## config.mk

```make
export PLATFORM = asap7
export DESIGN_NAME = hazard_controller
export DESIGN_NICKNAME = d
export VERILOG_FILES = /design/src/rtl/pipe_pkg.sv /design/src/rtl/sat_counter.sv /design/src/rtl/hazard_controller.sv
export SDC_FILE = /design/constraint.sdc
export NUM_CORES = 1
export LEC_CHECK = 0
export ABC_AREA = 1
export BUFFER_PORTS_ARGS = -buffer_cell BUFx2_ASAP7_75t_R
export CAP_MARGIN = 5
export CELL_PAD_IN_SITES_DETAIL_PLACEMENT = 2
export CELL_PAD_IN_SITES_GLOBAL_PLACEMENT = 2
export CORE_MARGIN = 1.2
export CORE_UTILIZATION = 40
export CORNER = WC
export DETAILED_ROUTE_END_ITERATION = 8
export PLACE_DENSITY_LB_ADDON = 0.12
export REMOVE_ABC_BUFFERS = 1
export SETUP_SLACK_MARGIN = 50.0
export SYNTH_ARGS = -nofsm -noshare
export SYNTH_HDL_FRONTEND = slang
export SYNTH_SLANG_ARGS = --single-unit
```

## constraint.sdc

```tcl
# times in ps, capacitances in fF
create_clock -name clock -period 1174 [get_ports clock]
set_input_delay 234.8 -clock clock [delete_from_list [all_inputs] [get_ports clock]]
set_output_delay 234.8 -clock clock [all_outputs]
set_load 2 [all_outputs]
```

## src/rtl/pipe_pkg.sv

```systemverilog
// Shared types and constants for the pipeline hazard controller.
package pipe_pkg;

    typedef enum logic [1:0] {
        RUN    = 2'd0,
        DRAIN  = 2'd1,
        HALTED = 2'd2
    } hz_state_t;

    localparam logic [4:0] REG_ZERO    = 5'd0;
    localparam int         DRAIN_DEPTH = 3;
    localparam int         DRAIN_W     = 2;

endpackage

```

## src/rtl/sat_counter.sv

```systemverilog
// Event counter that sticks at all-ones; clear wins over increment.
module sat_counter #(
    parameter int W = 16
) (
    input  logic         clock,
    input  logic         reset_n,
    input  logic         inc,
    input  logic         clr,
    output logic [W-1:0] count
);

    logic [W-1:0] r_count;

    always_ff @(posedge clock or negedge reset_n) begin
        if (!reset_n) begin
            r_count <= '0;
        end else if (clr) begin
            r_count <= '0;
        end else if (inc && (r_count != {W{1'b1}})) begin
            r_count <= r_count + 1'b1;
        end
    end

    assign count = r_count;

endmodule

```

## src/rtl/hazard_controller.sv

```systemverilog
// Resolves load-use, taken-branch, memory-wait and halt hazards for the
// five-stage pipeline and counts stall/flush events.
//
// state  | meaning
// RUN    | normal issue; branch, load-use and halt are acted on
// DRAIN  | halt seen; front end held while older instructions retire
// HALTED | pipeline empty and frozen until reset
module hazard_controller
    import pipe_pkg::*;
#(
    parameter int MEM_TIMEOUT = 255,
    parameter int CNT_W       = 16
) (
    input  logic             clock,
    input  logic             reset_n,
    input  logic [4:0]       ra_pipe_id,
    input  logic [4:0]       rb_pipe_id,
    input  logic             uses_ra_id,
    input  logic             uses_rb_id,
    input  logic             halt_pipe_id,
    input  logic             MemToReg_pipe_ex,
    input  logic             RegWrite_pipe_ex,
    input  logic [4:0]       RegWriteDst_pipe_ex,
    input  logic             branch_taken_ex,
    input  logic             dmem_req_mem,
    input  logic             dmem_ready,
    input  logic             cnt_clear,
    output logic             pc_en,
    output logic             ifid_en,
    output logic             idex_en,
    output logic             exmem_en,
    output logic             memwb_en,
    output logic             ifid_flush,
    output logic             idex_bubble,
    output logic             halted,
    output logic             mem_timeout,
    output logic [CNT_W-1:0] stall_cycles,
    output logic [CNT_W-1:0] flush_count
);

    localparam int                WAIT_W   = $clog2(MEM_TIMEOUT + 1);
    localparam logic [WAIT_W-1:0] WAIT_MAX = WAIT_W'(MEM_TIMEOUT);

    hz_state_t          r_state;
    hz_state_t          w_state_nxt;
    logic [DRAIN_W-1:0] r_drain_cnt;
    logic [DRAIN_W-1:0] w_drain_nxt;
    logic [WAIT_W-1:0]  r_wait_cnt;
    logic [WAIT_W-1:0]  w_wait_nxt;
    logic               r_mem_timeout;

    logic w_freeze;
    logic w_ra_hit;
    logic w_rb_hit;
    logic w_load_use;
    logic w_stall_inc;
    logic w_flush_inc;

    assign w_freeze   = dmem_req_mem && !dmem_ready;
    assign w_ra_hit   = uses_ra_id && (ra_pipe_id == RegWriteDst_pipe_ex);
    assign w_rb_hit   = uses_rb_id && (rb_pipe_id == RegWriteDst_pipe_ex);
    assign w_load_use = RegWrite_pipe_ex && MemToReg_pipe_ex &&
                        (RegWriteDst_pipe_ex != REG_ZERO) && (w_ra_hit || w_rb_hit);

    always_ff @(posedge clock or negedge reset_n) begin
        if (!reset_n) begin
            r_state     <= RUN;
            r_drain_cnt <= '0;
        end else begin
            r_state     <= w_state_nxt;
            r_drain_cnt <= w_drain_nxt;
        end
    end

    // A memory freeze stalls the whole pipe, so the drain count must not advance.
    always_comb begin
        w_state_nxt = r_state;
        w_drain_nxt = r_drain_cnt;
        if (!w_freeze) begin
            case (r_state)
                RUN: begin
                    if (!branch_taken_ex && !w_load_use && halt_pipe_id) begin
                        w_state_nxt = DRAIN;
                        w_drain_nxt = DRAIN_W'(DRAIN_DEPTH);
                    end
                end
                DRAIN: begin
                    if (r_drain_cnt == DRAIN_W'(1)) begin
                        w_state_nxt = HALTED;
                        w_drain_nxt = '0;
                    end else begin
                        w_drain_nxt = r_drain_cnt - 1'b1;
                    end
                end
                HALTED: begin
                    w_state_nxt = HALTED;
                end
                default: begin
                    w_state_nxt = RUN;
                    w_drain_nxt = '0;
                end
            endcase
        end
    end

    always_comb begin
        pc_en       = 1'b1;
        ifid_en     = 1'b1;
        idex_en     = 1'b1;
        exmem_en    = 1'b1;
        memwb_en    = 1'b1;
        ifid_flush  = 1'b0;
        idex_bubble = 1'b0;
        if ((r_state == HALTED) || w_freeze) begin
            pc_en    = 1'b0;
            ifid_en  = 1'b0;
            idex_en  = 1'b0;
            exmem_en = 1'b0;
            memwb_en = 1'b0;
        end else if (r_state == DRAIN) begin
            pc_en       = 1'b0;
            ifid_en     = 1'b0;
            idex_bubble = 1'b1;
        end else if (branch_taken_ex) begin
            ifid_flush  = 1'b1;
            idex_bubble = 1'b1;
        end else if (w_load_use || halt_pipe_id) begin
            pc_en       = 1'b0;
            ifid_en     = 1'b0;
            idex_bubble = 1'b1;
        end
    end

    assign halted = (r_state == HALTED);

    always_comb begin
        w_wait_nxt = '0;
        if (w_freeze) begin
            w_wait_nxt = (r_wait_cnt == WAIT_MAX) ? r_wait_cnt : r_wait_cnt + 1'b1;
        end
    end

    always_ff @(posedge clock or negedge reset_n) begin
        if (!reset_n) begin
            r_wait_cnt    <= '0;
            r_mem_timeout <= 1'b0;
        end else begin
            r_wait_cnt    <= w_wait_nxt;
            r_mem_timeout <= r_mem_timeout || (w_wait_nxt == WAIT_MAX);
        end
    end

    assign mem_timeout = r_mem_timeout;

    assign w_stall_inc = !pc_en && (r_state != HALTED);
    assign w_flush_inc = (r_state == RUN) && !w_freeze && branch_taken_ex;

    sat_counter #(.W(CNT_W)) u_stall_cnt (
        .clock   (clock),
        .reset_n (reset_n),
        .inc     (w_stall_inc),
        .clr     (cnt_clear),
        .count   (stall_cycles)
    );

    sat_counter #(.W(CNT_W)) u_flush_cnt (
        .clock   (clock),
        .reset_n (reset_n),
        .inc     (w_flush_inc),
        .clr     (cnt_clear),
        .count   (flush_count)
    );

endmodule
```

## asap7_excerpts/config.mk

```make
# Excerpt of asap7/config.mk
# A value set with ?= is a default, which the design's own settings replace.
export DONT_USE_CELLS          = *x1p*_ASAP7* *xp*_ASAP7*
export DONT_USE_CELLS          += SDF* ICG*
export PLACE_DENSITY ?= 0.60
export MIN_ROUTING_LAYER       ?= M2
export MIN_CLK_ROUTING_LAYER   ?= M4
export MAX_ROUTING_LAYER       ?= M7
```

## asap7_excerpts/tech.lef

```lef
# Excerpt of asap7/lef/asap7_tech_1x_201209.lef
LAYER M1
  TYPE ROUTING ;
  DIRECTION VERTICAL ;
  PITCH 0.036 ;
  WIDTH 0.018 ;
END M1
LAYER M2
  TYPE ROUTING ;
  DIRECTION HORIZONTAL ;
  WIDTH 0.018 ;
  PITCH 0.045 0.036 ;
END M2
LAYER M3
  TYPE ROUTING ;
  DIRECTION VERTICAL ;
  PITCH 0.036 ;
  WIDTH 0.018 ;
END M3
LAYER M4
  TYPE ROUTING ;
  DIRECTION HORIZONTAL ;
  PITCH 0.048 ;
  WIDTH 0.024 ;
END M4
LAYER M5
  TYPE ROUTING ;
  DIRECTION VERTICAL ;
  PITCH 0.048 ;
  WIDTH 0.024 ;
END M5
LAYER M6
  TYPE ROUTING ;
  DIRECTION HORIZONTAL ;
  PITCH 0.064 ;
  WIDTH 0.032 ;
END M6
LAYER M7
  TYPE ROUTING ;
  DIRECTION VERTICAL ;
  PITCH 0.064 ;
  WIDTH 0.032 ;
  TYPE ROUTING ;
  DIRECTION VERTICAL ;
END M7
# Excerpt of asap7/lef/asap7sc7p5t_28_R_1x_220121a.lef
SITE asap7sc7p5t
  CLASS CORE ;
  SIZE 0.054 BY 0.270 ;
END asap7sc7p5t
```

## asap7_excerpts/setRC.tcl

```tcl
# Excerpt of asap7/setRC.tcl
# Resistance in kohm and capacitance in fF, per um of wire. Final timing uses extracted values instead.
set_layer_rc -layer M2 -resistance 4.62311E-02 -capacitance 1.84542E-01
set_layer_rc -layer M3 -resistance 3.63251E-02 -capacitance 1.53955E-01
set_layer_rc -layer M4 -resistance 2.03083E-02 -capacitance 1.89434E-01
set_layer_rc -layer M5 -resistance 1.93005E-02 -capacitance 1.71593E-01
set_layer_rc -layer M6 -resistance 1.18619E-02 -capacitance 1.76146E-01
set_layer_rc -layer M7 -resistance 1.25311E-02 -capacitance 1.47030E-01
set_wire_rc -signal -resistance 3.23151E-02 -capacitance 1.73323E-01
set_wire_rc -clock -resistance 5.13971E-02 -capacitance 1.44549E-01
```

## asap7_excerpts/cells.lib

```liberty
/* An excerpt, not the whole library; the values are those that the flow read. It holds, for a
   selection of cell families, the type with the most total area after synthesis of the first run.
   Some cells of the worst setup path after synthesis of the first run are included. Delay tables
   are given for some arcs of that path, cut to the rows and columns near its slews and loads. Where
   several tables fit an arc's edges, the slowest sets its delay; tables that set no delay on this
   path are left out. The other tables are samples, cut to their first index points. All files have
   the units and conditions of the first. Everything else is left out. */
/* asap7/lib/NLDM/asap7sc7p5t_AO_RVT_SS_nldm_211120.lib.gz */
library (asap7sc7p5t_AO_RVT_SS_nldm_211120) {
  delay_model : table_lookup;
  capacitive_load_unit (1,ff);
  leakage_power_unit : "1pW";
  time_unit : "1ps";
  voltage_unit : "1V";
  nom_temperature : 100;
  nom_voltage : 0.63;
  operating_conditions (PVT_0P63V_100C) {
    process : 1;
    temperature : 100;
    voltage : 0.63;
  }
  lu_table_template (delay_template_7x7_x1) {
    variable_1 : input_net_transition;
    variable_2 : total_output_net_capacitance;
  }
  cell (AOI21x1_ASAP7_75t_R) {
    area : 0.11664;
    leakage_power () {
      value : 1808.77;
    }
    pin (Y) {
      direction : output;
      function : "(!A1 * !B) + (!A2 * !B)";
      max_capacitance : 23.04;
      timing () {
        related_pin : "A1";
        timing_sense : negative_unate;
        timing_type : combinational;
        cell_fall (delay_template_7x7_x1) {
          index_1 ("20, 40");
          index_2 ("0.72, 1.44");
          values ( \
            "15.9777, 19.2885", \
            "21.0085, 25.3524" \
          );
        }
      }
    }
    pin (A1) {
      direction : input;
      capacitance : 1.02945;
    }
    pin (A2) {
      direction : input;
      capacitance : 0.885352;
    }
    pin (B) {
      direction : input;
      capacitance : 1.06635;
    }
  }
}
/* asap7/lib/NLDM/asap7sc7p5t_INVBUF_RVT_SS_nldm_220122.lib.gz */
library (asap7sc7p5t_INVBUF_RVT_SS_nldm_211120) {
  lu_table_template (delay_template_7x7_x1) {
    variable_1 : input_net_transition;
    variable_2 : total_output_net_capacitance;
  }
  cell (BUFx2_ASAP7_75t_R) {
    area : 0.0729;
    pin (Y) {
      direction : output;
      function : "A";
      max_capacitance : 92.16;
      timing () {
        related_pin : "A";
        timing_sense : positive_unate;
        timing_type : combinational;
        cell_rise (delay_template_7x7_x1) {
          index_1 ("20, 40");
          index_2 ("1.44, 2.88, 5.76");
          values ( \
            "29.897, 35.1704, 44.8399", \
            "36.702, 41.9959, 51.6744" \
          );
        }
      }
    }
    pin (A) {
      direction : input;
      capacitance : 0.5065;
    }
  }
}
/* asap7/lib/NLDM/asap7sc7p5t_OA_RVT_SS_nldm_211120.lib.gz */
library (asap7sc7p5t_OA_RVT_SS_nldm_211120) {
  lu_table_template (delay_template_7x7_x1) {
    variable_1 : input_net_transition;
    variable_2 : total_output_net_capacitance;
  }
  cell (OAI21x1_ASAP7_75t_R) {
    area : 0.11664;
    leakage_power () {
      value : 1909.21;
    }
    pin (Y) {
      direction : output;
      function : "(!A1 * !A2) + (!B)";
      max_capacitance : 46.08;
      timing () {
        related_pin : "A2";
        timing_sense : negative_unate;
        timing_type : combinational;
        cell_rise (delay_template_7x7_x1) {
          index_1 ("20, 40, 80");
          index_2 ("0.72, 1.44");
          values ( \
            "18.913, 23.5581", \
            "23.016, 28.2691", \
            "28.5238, 35.1494" \
          );
        }
      }
    }
    pin (A1) {
      direction : input;
      capacitance : 1.02824;
    }
    pin (A2) {
      direction : input;
      capacitance : 0.874367;
    }
    pin (B) {
      direction : input;
      capacitance : 1.16756;
    }
  }
}
/* asap7/lib/NLDM/asap7sc7p5t_SEQ_RVT_SS_nldm_220123.lib */
library (asap7sc7p5t_SEQ_RVT_SS_nldm_220123) {
  power_lut_template (passive_power_template_7x1) {
    variable_1 : input_transition_time;
  }
  cell (DFFASRHQNx1_ASAP7_75t_R) {
    area : 0.37908;
    leakage_power () {
      value : 4004.39;
    }
    pin (QN) {
      direction : output;
      function : "IQN";
      max_capacitance : 46.08;
    }
    pin (CLK) {
      direction : input;
      capacitance : 0.433982;
      internal_power () {
        when : "(!D * !RESETN * !SETN * !QN)";
        rise_power (passive_power_template_7x1) {
          index_1 ("5, 10");
          values ( \
            "0.212268, 0.210696" \
          );
        }
      }
    }
    pin (D) {
      direction : input;
      capacitance : 0.527811;
    }
    pin (RESETN) {
      direction : input;
      capacitance : 0.704025;
    }
    pin (SETN) {
      direction : input;
      capacitance : 1.02641;
    }
    ff (IQN,IQNN) {
      clear : "!SETN";
      clocked_on : "CLK";
      next_state : "!D";
      preset : "!RESETN";
    }
  }
}
/* asap7/lib/NLDM/asap7sc7p5t_SIMPLE_RVT_SS_nldm_211120.lib.gz */
library (asap7sc7p5t_SIMPLE_RVT_SS_nldm_211120) {
  lu_table_template (delay_template_7x7_x1) {
    variable_1 : input_net_transition;
    variable_2 : total_output_net_capacitance;
  }
  power_lut_template (power_template_7x7_x1) {
    variable_1 : input_transition_time;
    variable_2 : total_output_net_capacitance;
  }
  cell (AND2x2_ASAP7_75t_R) {
    area : 0.08748;
    pin (Y) {
      direction : output;
      function : "(A * B)";
      max_capacitance : 92.16;
      timing () {
        related_pin : "B";
        timing_sense : positive_unate;
        timing_type : combinational;
        cell_rise (delay_template_7x7_x1) {
          index_1 ("20, 40");
          index_2 ("1.44, 2.88, 5.76");
          values ( \
            "32.8624, 38.5289, 48.544", \
            "39.1545, 44.7979, 54.791" \
          );
        }
      }
    }
    pin (A) {
      direction : input;
      capacitance : 0.447496;
    }
    pin (B) {
      direction : input;
      capacitance : 0.490388;
    }
  }
  cell (NAND2x1_ASAP7_75t_R) {
    area : 0.08748;
    leakage_power () {
      value : 1019.9;
    }
    pin (Y) {
      direction : output;
      function : "(!A) + (!B)";
      max_capacitance : 46.08;
      timing () {
        related_pin : "A";
        timing_sense : negative_unate;
        timing_type : combinational;
        cell_rise (delay_template_7x7_x1) {
          index_1 ("10, 20");
          index_2 ("1.44, 2.88");
          values ( \
            "21.5823, 30.9931", \
            "25.1208, 34.5319" \
          );
        }
      }
      internal_power () {
        related_pin : "B";
        rise_power (power_template_7x7_x1) {
          index_1 ("5, 10");
          index_2 ("0.72, 1.44");
          values ( \
            "0.154834, 0.159677", \
            "0.148475, 0.154539" \
          );
        }
      }
    }
    pin (A) {
      direction : input;
      capacitance : 0.924899;
    }
    pin (B) {
      direction : input;
      capacitance : 0.924444;
    }
  }
  cell (XNOR2x2_ASAP7_75t_R) {
    area : 0.16038;
    pin (Y) {
      direction : output;
      function : "(A * B) + (!A * !B)";
      max_capacitance : 92.16;
      timing () {
        related_pin : "B";
        timing_sense : negative_unate;
        timing_type : combinational;
        when : "!A";
        cell_fall (delay_template_7x7_x1) {
          index_1 ("5, 10");
          index_2 ("1.44, 2.88, 5.76");
          values ( \
            "51.3078, 56.915, 65.9731", \
            "52.9318, 58.5412, 67.5719" \
          );
        }
      }
    }
    pin (A) {
      direction : input;
      capacitance : 0.902191;
    }
    pin (B) {
      direction : input;
      capacitance : 0.858791;
    }
  }
  cell (XOR2x2_ASAP7_75t_R) {
    area : 0.16038;
    leakage_power () {
      value : 3291.53;
    }
    pin (Y) {
      direction : output;
      function : "(A * !B) + (!A * B)";
      max_capacitance : 92.16;
    }
    pin (A) {
      direction : input;
      capacitance : 0.847255;
    }
    pin (B) {
      direction : input;
      capacitance : 0.901156;
    }
  }
}
```

# After elaboration in Yosys (flattened, before gate mapping)
# Cells that the tools add are included.
[totals]
register_bits = 45
[op_classes]
add_sub_neg = 4
eq_ne = 12
mux = 24
bitwise = 2
n_reduce_logical = 28
[op_table]
columns = ["cell", "count"]
rows = [
  ["16-bit 2-to-1 mux", 4],
  ["16-bit by 1-bit adder with 16-bit output, second input constant", 2],
  ["16-bit inequality test, second input constant", 2],
  ["8-bit equality test, second input constant", 2],
  ["8-bit 2-to-1 mux", 2],
  ["1-bit logical AND", 13],
  ["1-bit 2-to-1 mux", 12],
  ["2-bit one-hot mux with 3 select lines", 2],
  ["5-bit equality test", 2],
  ["8-bit by 1-bit adder with 8-bit output, second input constant", 1],
  ["2-bit 2-to-1 mux", 4],
  ["2-bit inequality test, second input constant", 3],
  ["3-bit AND reduction", 2],
  ["1-bit zero test", 5],
  ["5-bit nonzero test", 1],
  ["2-bit by 1-bit equality test with 1-bit output, second input constant", 2],
  ["1-bit logical OR", 4],
  ["2-bit nonzero test", 2],
  ["2-bit equality test, second input constant", 1],
  ["2-bit zero test", 1],
  ["1-bit NOT", 2],
  ["2-bit by 1-bit subtractor with 2-bit output, second input constant", 1],
]

# Longest topological paths before layout
# Gate-level depths: netlist of the first run.
[logic_depth]
word_depth = 14
ltp_mapped = 10

# Cells and area by module
# A second synthesis of the first run with hierarchy kept.
[hier_totals]
cells_unflattened = 434
hier_area_um2 = 54.996
[by_module_without_submodules]
columns = ["module", "instances", "cells_per_inst", "area_per_inst_um2", "seq_area_each_um2"]
rows = [
  ["sat_counter", 2, 145, 18.706, 6.065],
  ["hazard_controller", 1, 144, 17.583, 4.928],
]

# Worst setup path before layout of the first run
# No wires, ideal clock.
[synth_path]
kind = "input port to output port"
from = "input port rb_pipe_id[3]"
to = "output port pc_en"
t_arrival_ps = 453.6
t_required_ps = 939.2
path_slack_ps = 485.6
path_stages = 7
n_path_buf = 1
cell_sequence = "XNOR2x2 -> AND3x1 -> NAND2x1 -> AOI21x1 -> OAI21x1 -> AND2x2 -> BUFx2"
[synth_via]
elab_chain_len = 9
[synth_rtl]
columns = ["element", "line", "text"]
rows = [
  ["from (decl)", "hazard_controller.sv:17", "input logic [4:0] rb_pipe_id,"],
  ["5-bit equality test", "hazard_controller.sv:61", "assign w_rb_hit = uses_rb_id && (rb_pipe_id == RegWriteDst_pipe_ex);"],
  ["1-bit logical AND", "hazard_controller.sv:61", ""],
  ["1-bit logical OR", "hazard_controller.sv:63", "(RegWriteDst_pipe_ex != REG_ZERO) && (w_ra_hit || w_rb_hit);"],
  ["1-bit logical AND", "hazard_controller.sv:63", ""],
  ["1-bit logical OR", "hazard_controller.sv:127", "end else if (w_load_use || halt_pipe_id) begin"],
  ["1-bit 2-to-1 mux (4 in a row)", "--", ""],
  ["to (decl)", "hazard_controller.sv:28", "output logic pc_en,"],
]
# Every way passes these cells.

# Final worst setup path of the first run
[layout_path]
from = "input port RegWriteDst_pipe_ex[2]"
to = "output port idex_bubble"
[layout_via]
elab_chain_len = 9
[layout_rtl]
columns = ["element", "line", "text"]
rows = [
  ["from (decl)", "hazard_controller.sv:23", "input logic [4:0] RegWriteDst_pipe_ex,"],
  ["5-bit equality test, on equally long branches", "hazard_controller.sv:60, hazard_controller.sv:61", ""],
  ["1-bit logical AND, on equally long branches", "hazard_controller.sv:60, hazard_controller.sv:61", ""],
  ["1-bit logical OR", "hazard_controller.sv:63", ""],
  ["1-bit logical AND *", "hazard_controller.sv:63", ""],
  ["1-bit logical OR *", "hazard_controller.sv:127", ""],
  ["1-bit 2-to-1 mux *", "hazard_controller.sv:127", ""],
  ["1-bit 2-to-1 mux *", "hazard_controller.sv:124", "end else if (branch_taken_ex) begin"],
  ["1-bit 2-to-1 mux *", "hazard_controller.sv:120", "end else if (r_state == DRAIN) begin"],
  ["1-bit 2-to-1 mux *", "hazard_controller.sv:114", "if ((r_state == HALTED) || w_freeze) begin"],
  ["to (decl)", "hazard_controller.sv:34", "output logic idex_bubble,"],
]
# Mark *: on every way between the ends. The rest lies on a longest branch, timed or not.

# Use of the excerpt's cells after synthesis of the first run
[synth_cells_by_type]
columns = ["lib_cell", "count", "total_area_um2"]
rows = [
  ["DFFASRHQNx1", 45, 17.059],
  ["NAND2x1", 46, 4.024],
  ["XOR2x2", 19, 3.047],
  ["OAI21x1", 26, 3.033],
  ["AOI21x1", 25, 2.916],
  ["AND2x2", 15, 1.312],
  ["XNOR2x2", 7, 1.123],
  ["BUFx2", 9, 0.656],
  ["types not in the excerpt (20)", 178, 16.359],
  ["all cells", 370, 49.528],
]

# Slew, load and delay along the worst setup path after synthesis of the first run
# No wires, ideal clock.
[synth_path_start]
kind = "input port to output port"
port_arrival_ps = 234.8
[synth_path_arcs]
columns = ["lib_cell", "arc", "edges", "in_slew_ps", "fanout", "load_cap_fF", "cell_delay_ps", "out_arrival_ps"]
rows = [
  ["XNOR2x2", "B->Y", "rise->fall", 0.0, 1, 0.50, 46.0, 280.8],
  ["AND3x1", "B->Y", "fall->fall", 14.3, 1, 0.89, 25.6, 306.4],
  ["NAND2x1", "A->Y", "fall->rise", 14.2, 2, 1.60, 24.1, 330.5],
  ["AOI21x1", "A1->Y", "rise->fall", 33.5, 2, 1.42, 23.3, 353.8],
  ["OAI21x1", "A2->Y", "fall->rise", 26.0, 2, 1.38, 24.5, 378.3],
  ["AND2x2", "B->Y", "rise->rise", 33.3, 2, 2.51, 41.2, 419.5],
  ["BUFx2", "A->Y", "rise->rise", 26.1, 1, 2.00, 34.0, 453.6],
]
[synth_capture]
t_arrival_ps = 453.6
t_required_ps = 939.2
path_slack_ps = 485.6

==> results of run 1 <==
final timing paths:
path,startpoint,to,cells after the start
setup / recovery,RegWriteDst_pipe_ex[2],idex_bubble,9
hold / removal,mem_timeout$_DFF_PN0_,mem_timeout$_DFF_PN0_,1
setup reg to reg,u_stall_cnt.count[0]$_DFFE_PN0P_,u_stall_cnt.count[5]$_DFFE_PN0P_,9
hold reg to reg,mem_timeout$_DFF_PN0_,mem_timeout$_DFF_PN0_,1
max in group asynchronous,reset_n,u_flush_cnt.count[2]$_DFFE_PN0P_,2
min in group asynchronous,reset_n,u_flush_cnt.count[8]$_DFFE_PN0P_,1
cell usage after synthesis (9+ instances only):
cell type,n
AND2x2,15
OAI21x1,26
AOI21x1,25
NAND3x1,22
XOR2x2,19
AO21x1,14
AND3x1,11
BUFx2,9
NAND2x1,46
DFFASRHQNx1,45
NOR2x1,31
INVx1,61
per-layer routing:
layer | vias to the layer above | routed length, um | share of wire [%] | GRT usage, %
M1 | 1321 | - | - | -
M2 | 1896 | 411 | 42 | 15.2
M3 | 120 | 478 | 49 | 13.6
M4 | 35 | 60 | 6.1 | 2.25
M5 | 0 | 31 | 3.2 | 1.96
M6 | 0 | 0 | 0 | 0
M7 | - | 0 | 0 | 0
flip-flops by register name (all words and copies together), names as in the netlist:
name,count
mem_timeout,1
r_drain_cnt,2
r_state,2
r_wait_cnt,8
u_flush_cnt.count,16
u_stall_cnt.count,16
layout make-up:
type | count | area (sq um) | share of cell area [%]
tap | 80 | 2.33 | 3.98
clock buffer | 6 | 0.714 | 1.22
multi-input combinational | 245 | 28.4 | 48.4
sequential | 45 | 17.1 | 29.1
timing repair buffer | 68 | 4.96 | 8.46
inverter | 67 | 3.03 | 5.17
tie | 45 | 1.97 | 3.36
clock inverter | 2 | 0.204 | 0.348
through the flow:
| step | hold WS, ps | setup WS, ps | cell area [sq um] |
|---|---|---|---|
| after CTS | 83.3 | 424 | 58.6 |
| after detailed placement | 83.0 | 424 | 57.7 |
| after global routing | 86.0 | 412 | 58.6 |
| after floorplan | 77.8 | 487 | 50.4 |
| after global placement | 82.9 | 428 | 57.7 |
| final | 81.6 | 426 | 58.6 |
power groups by stage:
stage               registers [uW]  logic (uW)  clock network [uW]
floorplan                     32.0        38.1                   0
global placement              32.5        49.1                   0
finish                        31.8        49.2                22.5
detailed placement            32.6        49.6                   0
global route                  32.2        52.0                24.3
CTS                           31.9        49.8                23.2
cell families (layout without fill, tap and decap cells):
kind of cell | count (synthesis) | after routing | synth area share [%]
other | 1 | 45 | 0.0883
AND/OR/NAND/NOR | 141 | 141 | 31.3
XOR/XNOR | 26 | 26 | 8.42
AO/OA/AOI/OAI | 78 | 78 | 17.5
flip-flops | 45 | 45 | 34.4
buffers and inverters | 79 | 143 | 8.21
==> flow_metrics.env, run 1 <==
export IMPL_final_common_cell="BUFx2"
export IMPL_cts_sinks=45
export IMPL_fin_setup_tns_ps=0
export IMPL_vias=3372
export IMPL_nNetsFinal=503
export IMPL_synthArstFlopShare_pct=100
export IMPL_synth_top_area_share_pct=34.4
export IMPL_grt_total_usage_pct=6.77
export IMPL_ios=67
export IMPL_crit_buf_inv=3
export IMPL_post_route_min_period_ps=748
export IMPL_dp_cells=550
export IMPL_routed_wl_um=982
export IMPL_die_area_sq_um=183
export IMPL_drc=0
export IMPL_grt_pass1_vias=3461
export IMPL_start_util_pct=41.4
export IMPL_p_total_uw=104
export IMPL_worstPathCellList="BUFx2 -> INVx1 -> AO21x1 -> NOR2x1 -> NAND3x1 -> AOI21x1 -> OR3x1 -> OA21x2 -> BUFx2"
export IMPL_fin_util_pct=49.0
export IMPL_clock_power_share_pct=21.8
export IMPL_ys_ff_latch=45
export IMPL_fp_dieW_um=13.5
export IMPL_grt_start_max_net_pins=25
export IMPL_fmax_mhz=1340
export IMPL_slowest_stage="OR3x1"
export IMPL_post_synth_num_cell_types=28
export IMPL_netlist_area_sq_um=49.5
export IMPL_syn_to_final_growth_pct=18.4
export IMPL_wl_per_cell_um=1.76
export IMPL_cts_buffers_inserted=5
export IMPL_cp_common_cell="BUFx2"
export IMPL_place_hpwl_um=787
export IMPL_power_density_nw_per_um2=1770
export IMPL_port_buffers=66
export IMPL_reg2reg_slack_ps=558
export IMPL_path_delay_family="simple AND/OR/NAND/NOR gates"
export IMPL_cts_buffer_depth=2
export IMPL_rows=40
export IMPL_swShare_pct=45.6
export IMPL_run_status="complete, no violations"
export IMPL_ant_nets=0
export IMPL_drive_above_1_share_pct=29.9
export IMPL_setup_violations=0
export IMPL_yosysTopAreaCell="DFFASRHQNx1"
export IMPL_instances_no_fill=558
export IMPL_hold_buffers=0
export IMPL_ys_seq_area_share_pct=34.4
export IMPL_grt_pass1_wl_mm=1.62
export IMPL_syn_avg_cell_area_sq_um=0.134
export IMPL_p_seq_share_pct=30.7
export IMPL_viasPerCell=6.04
export IMPL_fin_worst_skew_ps=5.44
export IMPL_cts_resized_gates=0
export IMPL_worstSetupPathType="input port to output pin"
export IMPL_startpoint_type="input port"
export IMPL_crit_path_end_kind="output pin"
export IMPL_final_cell_mix="68 x BUFx2, 61 x INVx1, 46 x NAND2x1"
export IMPL_max_cap_viol_count=0
export IMPL_syn_inst=370
export IMPL_fp_dieH_um=13.5
export IMPL_critPathRequiredTime_ps=939
export IMPL_cp_max_fo=3
export IMPL_drtIter0Drc=24
export IMPL_hp_class="register to register"
export IMPL_root_buffer="BUFx4"
export IMPL_synth_area_leaders="DFFASRHQNx1 34%, NAND2x1 8.1%, NAND3x1 7.1%"
export IMPL_n_antenna_cell=0
export IMPL_core_area_sq_um=120
export IMPL_fill_cells=839
export IMPL_combPwrFrac_pct=47.5
export IMPL_hold_viol_final=0
export IMPL_slew_limit_headroom_pct=20.9
export IMPL_maxSlewViolCount=0
export IMPL_firstDrtPassIters=2
export IMPL_clock_latency_ps=85
export IMPL_p_leak_uw=0.593
export IMPL_grt_overflow_total=0
export IMPL_ir_drop_uv=1050
export IMPL_ys_warn_count=1
export IMPL_cts_setup_buffers=0
export IMPL_fin_crit_sh_pct=63.7
export IMPL_arrival_ps=513
export IMPL_synthFlopType="DFFASRHQNx1"
export IMPL_gp_congestion=0.520
export IMPL_cts_htree_levels=2
export IMPL_p_sw_uw=47.2
export IMPL_intPower_uw=55.7
export IMPL_grt_setup_unrepaired="no"
export IMPL_cp_slowest_stage_delay_ps=45
export IMPL_cts_tree="done"
export IMPL_clk_pin_slew_ps=42
export IMPL_worstMarginPinSlew_ps=253
No activity file was read; power rests on OpenSTA's default activity.
==> inputs of run 2 (changes only) <==
--- a/config.mk
+++ b/config.mk
@@ -5,13 +5,13 @@
 export SDC_FILE = /design/constraint.sdc
 export NUM_CORES = 1
 export LEC_CHECK = 0
-export ABC_AREA = 1
+export ABC_AREA = 0
 export BUFFER_PORTS_ARGS = -buffer_cell BUFx2_ASAP7_75t_R
 export CAP_MARGIN = 5
 export CELL_PAD_IN_SITES_DETAIL_PLACEMENT = 2
 export CELL_PAD_IN_SITES_GLOBAL_PLACEMENT = 2
 export CORE_MARGIN = 1.2
-export CORE_UTILIZATION = 40
+export CORE_UTILIZATION = 36
 export CORNER = WC
 export DETAILED_ROUTE_END_ITERATION = 8
 export PLACE_DENSITY_LB_ADDON = 0.12
==> constraint.sdc (replaced) <==
# times in ps, capacitances in fF
create_clock -name clock -period 780 [get_ports clock]
set_input_delay 156 -clock clock [delete_from_list [all_inputs] [get_ports clock]]
set_output_delay 156 -clock clock [all_outputs]
set_load 2 [all_outputs]
==> flow_metrics.env, run 2 <==
export IMPL_clock_power_share_pct=38.8
export IMPL_drive_above_1_share_pct=35.0
export IMPL_drc=0
export IMPL_intPower_uw=40.9
export IMPL_final_cell_area_sq_um=48.9
export IMPL_ir_drop_uv=616
export IMPL_n_antenna_cell=0
export IMPL_p_sw_uw=23.1
export IMPL_gp_congestion=0.537
export IMPL_viasPerCell=6.11
export IMPL_dp_cells=471
export IMPL_syn_inst=297
export IMPL_hold_viol_final=0
export IMPL_syn_to_final_growth_pct=21.6
export IMPL_grt_total_usage_pct=6.46
export IMPL_cts_buffers_inserted=5
export IMPL_root_buffer="BUFx2"
export IMPL_grt_start_max_net_pins=26
export IMPL_fin_crit_sh_pct=87.0
export IMPL_fmax_mhz=1470
export IMPL_hold_buffers=0
export IMPL_cts_resized_gates=0
export IMPL_clock_latency_ps=85
export IMPL_arrival_ps=522
export IMPL_p_leak_uw=0.541
export IMPL_worstMarginPinSlew_ps=172
export IMPL_cts_htree_levels=2
export IMPL_crit_path_end_kind="output pin"
export IMPL_critPathRequiredTime_ps=624
export IMPL_fill_cells=747
export IMPL_drtIter0Drc=53
export IMPL_cts_sinks=45
export IMPL_p_seq_share_pct=46.7
export IMPL_synth_top_area_share_pct=42.5
export IMPL_worstSetupPathType="register to output pin"
export IMPL_run_status="complete, no violations"
export IMPL_fin_setup_tns_ps=0
export IMPL_place_area_sq_um=48.0
export IMPL_grt_pass1_wl_mm=1.41
export IMPL_maxSlewViolCount=0
export IMPL_cts_buffer_depth=2
export IMPL_multi_input_area_sq_um=19.7
export IMPL_vias=2945
export IMPL_rows=38
export IMPL_yosysTopAreaCell="DFFASRHQNx1"
export IMPL_hp_class="register to register"
export IMPL_seqCellArea_sq_um=17.1
export IMPL_post_route_min_period_ps=678
export IMPL_fin_ws_ps=102
export IMPL_grt_setup_unrepaired="no"
export IMPL_start_util_pct=37.4
export IMPL_die_area_sq_um=168
export IMPL_grt_overflow_total=0
export IMPL_wl_per_cell_um=1.82
export IMPL_fp_dieW_um=13.0
export IMPL_setup_violations=0
export IMPL_combPwrFrac_pct=14.4
export IMPL_synthTopCellsByCount="49 x INVx1, 45 x DFFASRHQNx1, 24 x AND3x1"
export IMPL_core_area_sq_um=107
export IMPL_fp_dieH_um=13.0
export IMPL_place_hpwl_um=694
export IMPL_cts_setup_buffers=0
export IMPL_ys_seq_area_share_pct=42.5
export IMPL_final_common_cell="BUFx2"
export IMPL_ys_ff_latch=45
export IMPL_synth_area_leaders="DFFASRHQNx1 42%, XNOR2x2 6.0%, INVx1 5.3%"
export IMPL_pre_cts_ws_ps=137
export IMPL_clk_pin_slew_ps=67
export IMPL_swShare_pct=35.8
export IMPL_max_cap_viol_count=0
export IMPL_port_buffers=66
export IMPL_p_total_uw=64.5
export IMPL_nNetsFinal=431
export IMPL_routed_wl_um=875
export IMPL_ant_nets=0
export IMPL_slew_limit_headroom_pct=46.3
export IMPL_cts_tree="done"
export IMPL_startpoint_type="register"
export IMPL_instances_no_fill=482
export IMPL_ys_warn_count=1
export IMPL_synthFlopType="DFFASRHQNx1"
export IMPL_firstDrtPassIters=4
export IMPL_synth_most_common_cell="INVx1"
export IMPL_ios=67
export IMPL_syn_avg_cell_area_sq_um=0.135
export IMPL_power_density_nw_per_um2=1320
export IMPL_post_synth_num_cell_types=31
export IMPL_cp_max_fo=8
export IMPL_synthArstFlopShare_pct=100
export IMPL_grt_pass1_vias=3026
export IMPL_netlist_area_sq_um=40.2
export IMPL_fin_worst_skew_ps=9.33
export IMPL_final_cell_mix="77 x BUFx2, 49 x INVx1, 45 x DFFASRHQNx1, 45 x TIEHIx1, 24 x AND3x1"
## run 2: cell types whose count changed in the layout (fill, tap and decap cells not counted), sizes merged, moves of 12 or more
| cell | before | now |
|---|---|---|
| OR3 | 1 | 13 |
| NAND2 | 49 | 24 |
| NAND3 | 24 | 2 |
| OAI21 | 26 | 6 |
| AOI21 | 25 | 5 |
| XOR2 | 19 | 3 |
| NOR2 | 31 | 9 |
| INV | 69 | 51 |
| AND3 | 11 | 26 |
## run 2: per-layer routing
layer	part of all wire, %	track usage [%]	wire [um]	vias to the layer above
M1	-	-	-	1160
M6	0	0	0	0
M5	4.8	2.23	42	0
M4	6.1	2.48	53	46
M2	39	13.3	340	1637
M3	50	13.6	438	102
M7	0	0	0	-
## run 2: logic make-up after synthesis
family | after synthesis | synth area share, %
and+or+nand+nor | 125 | 29.6
buffers and inverters | 63 | 8.42
AOI/OAI and AO/OA | 45 | 12.2
DFF | 45 | 42.5
xor gates and xnor gates | 18 | 7.19
other | 1 | 0.109
## run 2: worst max-delay path: stages (launching register included)
cell and delay [ps]:
DFFASRHQNx1 121, INVx1 47, NAND2x1 64, AND3x1 63, OAI21x1 28, OR2x2 54, INVx1 23, BUFx2 35
## run 2: final cells by class
class / instances / area share (%)
Timing Repair Buffer: 71 / 10.6
Tap cell: 76 / 4.54
Multi-Input combinational cell: 188 / 40.3
Clock buffer: 6 / 0.895
Tie cell: 45 / 4.03
Clock inverter: 2 / 0.358
Inverter: 49 / 4.39
Sequential cell: 45 / 34.9
## run 2: power groups by stage
stage	Sequential (uW)	Clock [uW]	Combinational, uW
after detailed placement	31.2	0	9.36
after floorplan	31.2	0	5.26
after global placement	31.2	0	9.30
after CTS	30.2	25.7	9.37
final	30.2	25.1	9.32
after global routing	30.2	27.0	9.96
## run 2: worst paths after layout
path / startpoint / endpoint / slack, ps / cells after the start
worst min-delay path: mem_timeout$_DFF_PN0_ / mem_timeout$_DFF_PN0_ / 84 / 1
worst max-delay path: r_state[1]$_DFFE_PN0P_ / ifid_en / 102 / 7
max in group asynchronous: reset_n / u_stall_cnt.count[10]$_DFFE_PN0P_ / 525 / 2
min in group asynchronous: reset_n / r_wait_cnt[4]$_DFF_PN0_ / 87 / 1
worst max register to register: u_stall_cnt.count[1]$_DFFE_PN0P_ / u_stall_cnt.count[12]$_DFFE_PN0P_ / 184 / 6
worst min register to register: mem_timeout$_DFF_PN0_ / mem_timeout$_DFF_PN0_ / 84 / 1
## run 2: metrics by stage
stage	util, %	hold slack, ps
6_report	45.5	84.0
5_1_grt	45.5	82.2
4_1_cts	45.3	83.4
3_5_place_dp	44.7	85.0
3_3_place_gp	44.7	83.1
2_1_floorplan	-	77.6
